===== config.mk =====
export PLATFORM = ihp-sg13g2
export DESIGN_NAME = plain_poly_evaluate
export DESIGN_NICKNAME = d
export VERILOG_FILES = /design/src/rtl/plain_poly_evaluate.sv
export SDC_FILE = /design/constraint.sdc
export NUM_CORES = 1
export LEC_CHECK = 0
export ABC_AREA = 0
export BUFFER_PORTS_ARGS = -buffer_cell sg13g2_buf_2
export CORE_UTILIZATION = 49
export DETAILED_ROUTE_END_ITERATION = 12
export MAX_ROUTING_LAYER = Metal4
export PLACE_DENSITY = 0.79
export SETUP_SLACK_MARGIN = 0.5
export SLEW_MARGIN = 25
export SYNTH_ARGS = -nofsm -noshare
export SYNTH_HDL_FRONTEND = slang
export SYNTH_SLANG_ARGS = --single-unit

===== constraint.sdc =====
create_clock -name i_clk -period 4.5 [get_ports i_clk]
set_clock_uncertainty 0.2 [all_clocks]
set_input_delay 0.225 -clock i_clk [delete_from_list [all_inputs] [get_ports i_clk]]
set_output_delay 0.225 -clock i_clk [all_outputs]
set_load 0.01 [all_outputs]

===== src/rtl/plain_poly_evaluate.sv =====
// plain_poly_evaluate
//   Evaluates one polynomial with GF256 coefficients at T points of GF(2^32)
//   using Horner's rule. Coefficients are fetched once each, highest index
//   first, from a synchronous byte memory. Every point's accumulator is
//   updated per coefficient through a shared external GF32 multiplier.
//
// Ports
//   i_clk, i_rst        clock, asynchronous active-high reset
//   i_start             start pulse, only honoured in IDLE
//   i_r                 T packed points, slot j = [32j+31:32j]
//   o_coef_addr/o_coef_rd/i_coef   coefficient memory (1-cycle read latency)
//   o_start_mul32/o_x_mul32/o_y_mul32/i_o_mul32/i_done_mul32  multiplier
//   o_eval_out          T packed results (live accumulators)
//   o_done              one-cycle completion pulse
//   o_busy              high whenever not IDLE
module plain_poly_evaluate #(
  parameter string PARAMETER_SET = "L1",
  parameter int    M      = (PARAMETER_SET == "L5") ? 480 :
                            (PARAMETER_SET == "L3") ? 352 : 230,
  parameter int    T      = (PARAMETER_SET == "L5") ? 4 : 3,
  parameter int    N_COEF = (PARAMETER_SET == "L5") ? 278 :
                            (PARAMETER_SET == "L3") ? 193 : 126
) (
  input  logic                  i_clk,
  input  logic                  i_rst,
  input  logic                  i_start,
  input  logic [32*T-1:0]       i_r,
  output logic [$clog2(M)-1:0]  o_coef_addr,
  output logic                  o_coef_rd,
  input  logic [7:0]            i_coef,
  output logic                  o_start_mul32,
  output logic [31:0]           o_x_mul32,
  output logic [31:0]           o_y_mul32,
  input  logic [31:0]           i_o_mul32,
  input  logic                  i_done_mul32,
  output logic [32*T-1:0]       o_eval_out,
  output logic                  o_done,
  output logic                  o_busy
);

  localparam int AW = $clog2(M);
  localparam int JW = (T > 1) ? $clog2(T) : 1;

  typedef enum logic [2:0] {
    S_IDLE, S_LOAD_RD, S_LOAD_CAP, S_RD, S_CAP, S_MSTART, S_MWAIT, S_DONE
  } state_t;

  state_t                r_state, w_nxt;
  logic [AW-1:0]         r_i;
  logic [JW-1:0]         r_j;
  logic [7:0]            r_coef;
  logic [T-1:0][31:0]    r_pts;
  logic [T-1:0][31:0]    r_acc;

  logic                  w_last_pt;
  logic                  w_last_coef;
  logic                  w_mul_ret;

  assign w_last_pt   = (r_j == JW'(T - 1));
  assign w_last_coef = (r_i == '0);
  // A product is only taken while one is outstanding; stray pulses elsewhere drop.
  assign w_mul_ret   = (r_state == S_MWAIT) && i_done_mul32;

  // State register
  always_ff @(posedge i_clk or posedge i_rst) begin
    if (i_rst) r_state <= S_IDLE;
    else       r_state <= w_nxt;
  end

  // Next-state logic
  always_comb begin
    w_nxt = r_state;
    unique case (r_state)
      S_IDLE:     if (i_start) w_nxt = S_LOAD_RD;
      S_LOAD_RD:  w_nxt = S_LOAD_CAP;
      S_LOAD_CAP: w_nxt = w_last_coef ? S_DONE : S_RD;
      S_RD:       w_nxt = S_CAP;
      S_CAP:      w_nxt = S_MSTART;
      S_MSTART:   w_nxt = S_MWAIT;
      S_MWAIT:
        if (i_done_mul32) begin
          if (!w_last_pt)       w_nxt = S_MSTART;
          else if (w_last_coef) w_nxt = S_DONE;
          else                  w_nxt = S_RD;
        end
      S_DONE:     w_nxt = S_IDLE;
      default:    w_nxt = S_IDLE;
    endcase
  end

  // Output logic
  always_comb begin
    o_coef_rd     = (r_state == S_LOAD_RD) || (r_state == S_RD);
    o_coef_addr   = o_coef_rd ? r_i : '0;
    o_start_mul32 = (r_state == S_MSTART);
    o_done        = (r_state == S_DONE);
    o_busy        = (r_state != S_IDLE);
    o_x_mul32     = '0;
    o_y_mul32     = '0;
    // Operands come straight from registers that do not move until the
    // product returns, so they stay stable for the whole multiply.
    if ((r_state == S_MSTART) || (r_state == S_MWAIT)) begin
      o_x_mul32 = r_acc[r_j];
      o_y_mul32 = r_pts[r_j];
    end
  end

  assign o_eval_out = r_acc;

  // Datapath
  always_ff @(posedge i_clk or posedge i_rst) begin
    if (i_rst) begin
      r_i    <= '0;
      r_j    <= '0;
      r_coef <= '0;
      r_pts  <= '0;
      r_acc  <= '0;
    end else begin
      unique case (r_state)
        S_IDLE:
          if (i_start) begin
            r_pts <= i_r;
            r_i   <= AW'(N_COEF - 1);
            r_j   <= '0;
          end
        S_LOAD_CAP: begin
          // Highest coefficient seeds every accumulator.
          r_acc <= {T{24'b0, i_coef}};
          if (!w_last_coef) r_i <= r_i - 1'b1;
        end
        S_CAP: begin
          r_coef <= i_coef;
          r_j    <= '0;
        end
        S_MWAIT:
          if (w_mul_ret) begin
            r_acc[r_j] <= i_o_mul32 ^ {24'b0, r_coef};
            if (!w_last_pt)        r_j <= r_j + 1'b1;
            else if (!w_last_coef) r_i <= r_i - 1'b1;
          end
        default: ;
      endcase
    end
  end

endmodule


# Word level (Yosys, flattened, before mapping)

Cells that the tools add are included.

Register bits after elaboration: 213
Latch bits: 0
RAM bits: 0
Memory bits (read-only): 0
Input bits: 140
Output and inout bits: 172
Memories: 0

$add $sub $neg: 2
Multiply operators: 0
Divide/modulo/power cells: 0
Magnitude comparators: 2
Equality and inequality tests: 13
Shift operators: 0
Multiplexer cells: 26
Bitwise gates (word level): 1
Reduce and logical (&&, ||, !) cells: 15

Operators with widths:

| operator              | count |
|---|---|
| $pmux W96 S2          | 1 |
| $mux W32              | 5 |
| $bmux W32 S2          | 2 |
| $bwmux W96            | 1 |
| $mux W96              | 1 |
| $demux W32 S2         | 1 |
| $mux W8               | 5 |
| $xor A32 B8 Y32       | 1 |
| $pmux W3 S8           | 1 |
| $pmux W8 S3           | 1 |
| $eq A3 B3 Y1 const B  | 4 |
| $mux W3               | 4 |
| $ne A2 B2 Y1 const B  | 5 |
| $reduce_bool A3 Y1    | 3 |
| $logic_not A8 Y1      | 1 |
| $reduce_and A4 Y1     | 2 |
| $sub A8 B1 Y8 const B | 1 |
| $eq A3 B2 Y1 const B  | 2 |
| $mux W2               | 3 |
| $pmux W2 S3           | 1 |
| $reduce_and A2 Y1     | 3 |
| $eq A3 B1 Y1 const B  | 1 |
| $logic_not A3 Y1      | 1 |
| $lt A2 B3 Y1 const B  | 1 |
| other kinds (6)       | 8 |

# Depth between registers and ports, before layout

Gate-level depths: netlist (run 1).

Word-level depth: 7
Gate-level depth with buffers: 9
Gate-level depth less buffers: 5

# Worst setup path after synthesis (run 1)

OpenSTA, ideal clock, no wires.

Path type: register -> output
From: register r_j[1]
To: output port o_x_mul32[22]
Arrival: 0.864 ns
Slack: 3.211 ns
Cell stages (with the launch flop): 7
Buffers on the path: 4
Cell sequence: dfrbpq_1 > buf_8 > buf_4 > buf_2 > buf_1 > nand3b_1 > a21oi_1

Word-level cells in the longest chain between the ends: 3

Ends and longest elaborated chain:

| what                           | line | source |
|---|---|---|
| start: declaration             | 50   | `logic [JW-1:0] r_j;` |
| start signal: assignment       | 138  | `if (!w_last_pt) r_j <= r_j + 1'b1;` |
| $bmux W32 S2                   | 103  | `o_x_mul32 = r_acc[r_j];` |
| $mux W32 (implied by the code) | 103  |  |
| $mux W32                       | 102  | `if ((r_state == S_MSTART) \|\| (r_state == S_MWAIT)) begin` |
| end: declaration               | 32   | `output logic [31:0] o_x_mul32,` |

Every way passes these cells. The select of a mux whose other input is x is not followed.

# Worst setup path after layout (run 1)

From: register r_state[1]
To: output port o_x_mul32[25]

Word-level cells in the longest chain between the ends: 3
Elaborated cells on any way between the ends: 4
Those cells by class: 2 x eq/ne; 1 x mux; 1 x reduce/logical

Ends and longest elaborated chain:

| what                     | line | source |
|---|---|---|
| start: declaration       | 48   | `state_t r_state, w_nxt;` |
| start signal: assignment | 67   | `else r_state <= w_nxt;` |
| $eq A3 B3 Y1             | 102  |  |
| $logic_or A1 B1 Y1 (*)   | 102  |  |
| $mux W32 (*)             | 102  |  |

Mark *: on every way between the ends. The rest lies on a longest branch, timed or not.

==> flow_summary_export.csv, run 1 <==
group,metric,value,unit
placed_design,dp.cells,1385,
clocking,cts_tree,"done",
global_routing,grt_overflow,0,
min_path,hold_end,"o_eval_out[66]",
clocking,cts_resized,0,
setup_path,arrival,2.15,ns
pwr,ir_drop,8090,uV
min_path,hp-start,"i_o_mul32[2]",
layout,fin_util,0.657,
clocking,clk_latency,0.30,ns
layout,fin_area,25800,sq um
pwr,pwr-share-comb,0.306,
pwr,intPower,5.68,mW
routing,drt-total-wl,50800,um
yosys,synth.distinct_cells,31,
timing,finalSetupViolations,0,
yosys,ys_ff_latch,213,
setup_path,cp-start-kind,"flop",
layout,stdcell_count,1550,
yosys,synth_area_leaders,"dfrbpq_1 53%, mux2_1 16%, o21ai_1 4.4%",
clocking,clockRootBuffer,"buf_8",
min_path,holdPathStages,4,
timing,fin_setup_tns,0,ns
yosys,syn_nets,1160,
setup_path,r2r_end,"o_eval_out[89]",
pwr,p_total,7.81,mW
floorplanning,start_util,0.501,
yosys,synth_flop_cell,"dfrbpq_1",
floorplanning,row_count,52,
pwr,sequentialPowerShare,0.497,
timing,fin_ws,1.92,ns
routing,routedWlPerCell,32.8,um
pwr,leakage,1070,nW
pwr,p_per_area,303,nW/um^2
setup_path,r2r_start,"r_state[2]",
floorplanning,nWellTaps,0,
timing,hold_ws,0.0486,ns
placed_design,place_area,22200,sq um
yosys,syn_area,19700,sq um
clocking,cts_buffer_depth,3,
status,status,"finished clean",
layout,final_nets,1690,
global_routing,grt_start_max_net_pins,9,
setup_path,crit_type,"flop to output port",
floorplanning,die_w,235,um
timing,period_share,0.573,
pwr,switching_power,2.13,mW
yosys,avgSynthCellArea,19.3,sq um
setup_path,ff2ff_setup_slack,2.24,ns
yosys,synthCells,1020,
routing,drtPass1Iterations,4,
yosys,synth_top_area_cell,"dfrbpq_1",
routing,drtIter0Drc,770,
routing,vias_per_cell,6.26,
yosys,synth_top_area_share,0.531,
timing,period_needed,2.58,ns
layout,layout_commonest_cell,"buf_2",
timing,drv_fanout,0,
floorplanning,io_pins,312,
setup_path,startpoint,"r_state[1]",
yosys,yosysSeqAreaShare,0.531,
routing,postRouteAntennaNets,0,
placed_design,place.gp.congestion,0.748,
timing,finalHoldViolCount,0,
global_routing,grt_antenna_before_repair,0,
global_routing,grt_use_total,0.164,
layout,syn_to_final_growth,31.3,%
timing,max_slew_margin,0.773,
routing,vias,9706,
floorplanning,die_h,235,um
job,drv_cap,0,
placed_design,portBuffers,311,
layout,antenna_cells,0,
timing,max_freq,388,MHz
clocking,cts_max_level,2,
timing,rsz0062_at_grt,"no",
global_routing,grt_pass1_vias,10200,
placed_design,dp_slack,2.31,ns
timing,maxSlewViolCount,0,
clocking,clock-sinks,213,
layout,drive_gt1_frac,0.234,
floorplanning,dieArea,55300,sq um
routing,drcViolationCount,0,
min_path,hold_path_class,"input pin to flop",
setup_path,cp.required,4.07,ns
yosys,synth_warnings,1,
setup_path,reg2reg_depth,9,
global_routing,grt_pass1_wl,76800,um
floorplanning,core,39200,sq um
setup_path,endpoint_kind,"output port",
timing,worstMarginPinSlew,0.570,ns
clocking,cts.reportedPaths.clkPinSlew,0.03,ns
pwr,switching_share,0.273,
clocking,cts_buffers,32,
setup_path,crit_fanout,8,
placed_design,dp_hpwl,36500,um
layout,layout_common_cells,"312 x buf_2, 213 x dfrbpq_1, 168 x mux2_1",
pwr,clkPwrFrac,0.197,
==> worst max-delay path by stage <==
| stage | endpoint | cells after the start |
|---|---|---|
| 2_1_floorplan | o_eval_out[0] | 1 |
| 3_3_place_gp | o_x_mul32[22] | 9 |
| 4_1_cts | o_x_mul32[25] | 9 |
| 3_5_place_dp | o_x_mul32[25] | 9 |
| 6_report | o_x_mul32[25] | 9 |
| 5_1_grt | o_x_mul32[28] | 9 |
==> registers in the layout (all words and copies together), names as in the netlist <==
register,count
o_eval_out,96
r_j,2
r_i,8
r_state,3
r_coef,8
r_pts,96
==> kinds of logic after synthesis <==
family	after synthesis	share of synthesized area
buf+inv	146	0.0803
compound gates	213	0.107
mux	168	0.155
xor+xnor	8	0.00591
simple gates	272	0.120
flops	213	0.531
==> power groups by stage <==
stage                     registers [mW]  clock network, mW  logic, mW
after CTS                           3.87               1.54       2.32
after global routing                3.94               1.61       2.59
final                               3.88               1.54       2.39
after global placement              3.86                  0       2.18
after floorplan                     3.82                  0       1.60
after detailed placement            3.89                  0       2.23
==> timing repair <==
action                     in CTS  in global routing
setup endpoints to repair       0                  0
hold endpoints to repair      206                  0
hold buffers                  131                  0
setup buffers                   0                  0
==> critical path, stage by stage (launching register included) <==
cell and delay, ns:
dfrbpq_1 0.17, buf_1 0.15, inv_1 0.13, nor2_1 0.11
a21oi_1 0.40, buf_1 0.29, buf_1 0.22, buf_1 0.20
a21oi_1 0.07, buf_2 0.10
==> synth_stat cells (9+ instances only) <==
library cell / n
buf_2: 24
nor2_1: 48
dfrbpq_1: 213
a21oi_1: 43
o21ai_1: 95
nand3b_1: 33
nand2_1: 101
buf_8: 22
and2_1: 14
buf_1: 30
a22oi_1: 60
nand3_1: 52
inv_1: 56
mux2_1: 168
buf_4: 9
==> layer usage <==
| metal | GRT usage | vias up | routed length (um) |
|---|---|---|---|
| Metal5 | - | - | 0 |
| Metal4 | 0.00953 | 0 | 2460 |
| Metal3 | 0.188 | 355 | 22600 |
| Metal2 | 0.287 | 4571 | 25800 |
| Metal1 | - | 4780 | - |
==> layout make-up <==
| class | instances | area, sq um |
|---|---|---|
| multi-input cells | 661 | 7640 |
| fillers | 1756 | 13500 |
| flip-flops and latches | 213 | 10400 |
| inverters | 57 | 314 |
| repair buffers | 585 | 6000 |
| clock buffers | 34 | 1410 |
Power figures use the tool's default switching activity.
==> inputs of run 2 (changes only) <==
--- a/config.mk
+++ b/config.mk
@@ -7,10 +7,10 @@
 export LEC_CHECK = 0
 export ABC_AREA = 0
 export BUFFER_PORTS_ARGS = -buffer_cell sg13g2_buf_2
-export CORE_UTILIZATION = 49
+export CORE_UTILIZATION = 54
 export DETAILED_ROUTE_END_ITERATION = 12
 export MAX_ROUTING_LAYER = Metal4
-export PLACE_DENSITY = 0.79
+export PLACE_DENSITY = 0.82
 export SETUP_SLACK_MARGIN = 0.5
 export SLEW_MARGIN = 25
 export SYNTH_ARGS = -nofsm -noshare
==> constraint.sdc (replaced) <==
create_clock -name i_clk -period 2.7 [get_ports i_clk]
set_clock_uncertainty 0.2 [all_clocks]
set_input_delay 0.135 -clock i_clk [delete_from_list [all_inputs] [get_ports i_clk]]
set_output_delay 0.135 -clock i_clk [all_outputs]
set_load 0.01 [all_outputs]
==> run 2 against run 1 <==
  * Hold slack got worse by 0.023 ns
  * Sequential share of layout area decreased by 0.29 points
  * Largest power group unchanged
  * Global-route usage increased by 1.7 points
  * Cell area increased by 0.73%
  * First-iteration DRC count increased by 3.5%
==> flow_summary_export.csv, run 2 (synthesis results as in run 1) <==
group,metric,value,unit
timing,fin_ws,0.579,ns
clocking,clk_latency,0.30,ns
layout,drive_gt1_frac,0.238,
timing,finalSetupViolations,0,
global_routing,grt_pass1_vias,10300,
clocking,cts_buffers,32,
setup_path,crit_fanout,8,
layout,fin_util,0.723,
floorplanning,dieArea,51000,sq um
global_routing,grt_start_max_net_pins,9,
setup_path,cp-start-kind,"flop",
routing,routedWlPerCell,33.1,um
layout,final_nets,1703,
floorplanning,nWellTaps,0,
layout,layout_commonest_cell,"buf_2",
floorplanning,die_h,226,um
timing,finalHoldViolCount,0,
timing,rsz0062_at_grt,"yes",
timing,period_share,0.785,
placed_design,dp_hpwl,35800,um
floorplanning,io_pins,312,
layout,antenna_cells,0,
floorplanning,start_util,0.547,
floorplanning,die_w,226,um
setup_path,crit_type,"flop to output port",
setup_path,endpoint_kind,"output port",
clocking,clockRootBuffer,"buf_8",
global_routing,grt_pass1_wl,77400,um
layout,fin_area,26000,sq um
clocking,cts.reportedPaths.clkPinSlew,0.03,ns
global_routing,grt_use_total,0.181,
clocking,clock-sinks,213,
pwr,p_per_area,503,nW/um^2
pwr,ir_drop,6130,uV
min_path,hold_path_class,"input pin to async pin",
routing,drtPass1Iterations,5,
floorplanning,row_count,50,
timing,drv_fanout,0,
placed_design,portBuffers,311,
floorplanning,core,35900,sq um
layout,syn_to_final_growth,32.2,%
clocking,cts_buffer_depth,3,
clocking,cts_tree,"done",
placed_design,place.gp.congestion,0.741,
clocking,cts_max_level,2,
routing,drtIter0Drc,797,
status,status,"finished clean",
routing,drcViolationCount,0,
routing,vias,10000,
timing,max_slew_margin,0.784,
layout,layout_common_cells,"320 x buf_2, 213 x dfrbpq_1, 168 x mux2_1",
pwr,p_total,13.1,mW
timing,max_freq,472,MHz
layout,stdcell_count,1563,
routing,vias_per_cell,6.40,
placed_design,dp.cells,1390,
setup_path,cp.required,2.37,ns
global_routing,grt_antenna_before_repair,0,
timing,worstMarginPinSlew,0.541,ns
routing,drt-total-wl,51800,um
placed_design,place_area,22300,sq um
timing,period_needed,2.12,ns
placed_design,dp_slack,0.763,ns
timing,hold_ws,0.0255,ns
setup_path,ff2ff_setup_slack,0.70,ns
routing,postRouteAntennaNets,0,
setup_path,arrival,1.79,ns
timing,fin_setup_tns,0,ns
global_routing,grt_overflow,0,
job,drv_cap,0,
timing,maxSlewViolCount,0,
pwr,leakage,876,nW
[run 2: power breakdown]
| group | internal [mW] | switching (mW) |
|---|---|---|
| Clock | 1.66 | 0.887 |
| Sequential | 5.93 | 0.554 |
| Combinational | 1.90 | 2.14 |
| Total | 9.49 | 3.58 |
[run 2: worst max-delay path, stage by stage, from the launching register on]
cell and delay, ns:
dfrbpq_1 0.22, inv_2 0.08, buf_1 0.21, nor2_2 0.19
buf_1 0.23, buf_2 0.21, a22oi_1 0.12, nor2_1 0.11
buf_2 0.12
[run 2: final cells by class]
type | count | area [sq um]
multi-input combinational | 661 | 7640
timing repair buffer | 598 | 6180
inverter | 57 | 318
fill | 1388 | 9940
sequential | 213 | 10400
clock buffer | 34 | 1410
[run 2: path summary, 6_finish.rpt]
path | from | end | cells past startpoint
min | i_rst | r_pts[25] | 3
min reg2reg | o_eval_out[17] | o_eval_out[17] | 2
max | r_j[0] | o_y_mul32[2] | 8
min in group i_clk | o_eval_out[17] | o_eval_out[17] | 2
max in group asynchronous | i_rst | o_eval_out[50] | 5
max reg2reg | r_state[2] | o_eval_out[63] | 8
[run 2: timing repair]
action,in CTS,in global routing
setup buffers,0,1
endpoints found under the hold margin,206,0
setup endpoints to repair,22,49
gates resized for setup,2,4
pin swaps,0,1
gates cloned,0,0
hold buffers,138,0
[run 2: routing by layer]
layer,routed length (um),track usage
Metal5,0,-
Metal2,26700,0.332
Metal3,22000,0.193
Metal4,3020,0.0140
==> inputs of run 3 (changes only) <==
--- a/config.mk
+++ b/config.mk
@@ -7,10 +7,10 @@
 export LEC_CHECK = 0
 export ABC_AREA = 0
 export BUFFER_PORTS_ARGS = -buffer_cell sg13g2_buf_2
-export CORE_UTILIZATION = 54
+export CORE_UTILIZATION = 49
 export DETAILED_ROUTE_END_ITERATION = 12
 export MAX_ROUTING_LAYER = Metal4
-export PLACE_DENSITY = 0.82
+export PLACE_DENSITY = 0.79
 export SETUP_SLACK_MARGIN = 0.5
 export SLEW_MARGIN = 25
 export SYNTH_ARGS = -nofsm -noshare
==> constraint.sdc (replaced) <==
create_clock -name i_clk -period 1.7 [get_ports i_clk]
set_clock_uncertainty 0.2 [all_clocks]
set_input_delay 0.085 -clock i_clk [delete_from_list [all_inputs] [get_ports i_clk]]
set_output_delay 0.085 -clock i_clk [all_outputs]
set_load 0.01 [all_outputs]
==> run 3 against run 2 <==
  * Power grew 85%
  * Die area is 8.6% higher
  * Largest cell class unchanged
  * Critical endpoint is now o_x_mul32[6]
  * Global-route usage shrank 0.21 points
  * Hold slack improved by 0.057 ns
  * Setup slack worse by 0.46 ns
  * Largest power group unchanged
  * Sequential cell count is the same
  * Clock-buffer cell count did not move
==> flow_summary_export.csv, run 3 (synthesis results as in run 1) <==
group,metric,value,unit
timing,worstMarginPinSlew,0.256,ns
global_routing,grt_pass1_wl,82900,um
layout,final_nets,1832,
job,drv_cap,0,
clocking,cts.reportedPaths.clkPinSlew,0.03,ns
global_routing,grt_antenna_before_repair,0,
setup_path,r2r_start,"r_state[2]",
routing,wl_metal3,25300,um
routing,vias_per_cell,6.53,
routing,drt-total-wl,61500,um
placed_design,dp_hpwl,36900,um
setup_path,reg2reg_depth,9,
placed_design,dp_slack,0.112,ns
routing,routedWlPerCell,36.3,um
pwr,ir_drop,12000,uV
floorplanning,row_count,52,
floorplanning,dieArea,55300,sq um
setup_path,ff2ff_setup_slack,0.14,ns
clocking,cts_max_level,2,
setup_path,crit_fanout,7,
pwr,p_per_area,797,nW/um^2
routing,drcViolationCount,0,
floorplanning,core,39200,sq um
routing,postRouteAntennaNets,0,
routing,vias,11100,
min_path,hp-start,"i_done_mul32",
floorplanning,die_w,235,um
floorplanning,nWellTaps,0,
setup_path,cpMaxStageDelayCell,"dfrbpq_2",
global_routing,grt_overflow,0,
status,status,"finished clean",
timing,drv_fanout,0,
timing,period_needed,1.58,ns
min_path,hold_end,"o_eval_out[74]",
floorplanning,die_h,235,um
clocking,clk_latency,0.30,ns
timing,finalSetupViolations,0,
floorplanning,io_pins,312,
setup_path,cp.required,1.41,ns
timing,max_slew_margin,0.898,
layout,antenna_cells,0,
placed_design,portBuffers,311,
placed_design,place.gp.congestion,0.764,
layout,syn_to_final_growth,54.2,%
clocking,cts_tree,"done",
setup_path,crit_path_cell_trace,"buf_8, buf_16, buf_1, nand3b_1, a21oi_2, buf_2",
layout,fin_area,30300,sq um
setup_path,arrival,1.30,ns
layout,layout_commonest_cell,"buf_2",
min_path,hold_path_class,"input pin to flop",
clocking,cts_buffers,32,
clocking,clockRootBuffer,"buf_8",
timing,rsz0062_at_grt,"yes",
setup_path,r2r_end,"o_eval_out[0]",
min_path,holdPathStages,6,
layout,layout_common_cells,"361 x buf_2, 208 x dfrbpq_1, 168 x mux2_1",
global_routing,grt_pass1_vias,10700,
setup_path,endpoint_kind,"output port",
routing,drtIter0Drc,1095,
routing,wl_metal2,31600,um
timing,fin_ws,0.116,ns
timing,fin_setup_tns,0,ns
clocking,cts_buffer_depth,3,
timing,period_share,0.932,
global_routing,grt_use_total,0.179,
clocking,clock-sinks,213,
setup_path,cp_slowest_stage_delay,0.25,ns
floorplanning,start_util,0.501,
routing,maxUsedRoutingLayer,"Metal4",
timing,maxSlewViolCount,0,
placed_design,place_area,22800,sq um
setup_path,cp-start-kind,"flop",
setup_path,crit_type,"flop to output port",
routing,drtPass1Iterations,5,
layout,drive_gt1_frac,0.381,
timing,finalHoldViolCount,0,
routing,metal4_length,4520,um
timing,max_freq,631,MHz
global_routing,grt_start_max_net_pins,9,
pwr,leakage,956,nW
-- run 3: cell type report --
class                   count  area [sq um]
inverters                  57           337
repair buffers            727         10000
multi-input cells         661          8070
fillers                  1243          8950
flip-flops and latches    213         10400
clock buffers              34          1410
-- run 3: how the worst max path moves through the flow --
stage / depth (start not counted) / to / start
after floorplan: 7 / o_eval_out[33] / r_state[0]
after global placement: 8 / o_x_mul32[18] / r_state[2]
after detailed placement: 8 / o_x_mul32[17] / r_state[2]
after CTS: 7 / o_x_mul32[14] / r_j[1]
after global routing: 6 / o_x_mul32[6] / r_j[1]
final: 6 / o_x_mul32[6] / r_j[1]
-- run 3: routing by layer --
metal / GRT usage / up-vias
Metal5: - / -
Metal4: 0.0120 / 0
Metal3: 0.194 / 615
Metal2: 0.326 / 5372
Metal1: - / 5068
-- run 3: per-stage QoR --
stage	hold WS [ns]	utilization	total power [mW]	cells
after floorplan	-0.0133	-	14.3	1020
after global placement	0.0748	0.580	16.3	1416
after detailed placement	0.0749	0.580	16.4	1416
after CTS	0.0580	0.725	22.1	1646
after global routing	0.0841	0.772	24.9	1692
final	0.0822	0.772	24.1	1692
-- run 3: timing repair --
action                                  CTS  global route
endpoints found under the setup margin  287           287
pin swaps                                30            56
hold buffers                            139             0
resized for setup                       242           164
setup buffers                            57            46
endpoints found under the hold margin   215             0
-- run 3: power by group --
| group | switching [mW] | internal, mW |
|---|---|---|
| clock network | 1.47 | 2.64 |
| logic | 4.33 | 5.31 |
| registers | 0.981 | 9.42 |
| total | 6.78 | 17.4 |
-- run 3: critical path, delay by kind of cell (launching register included) --
kind / cells / cell delay [ns]
simple gates: 1 / 0.20
flops: 1 / 0.25
compound gates: 1 / 0.13
buf+inv: 4 / 0.42
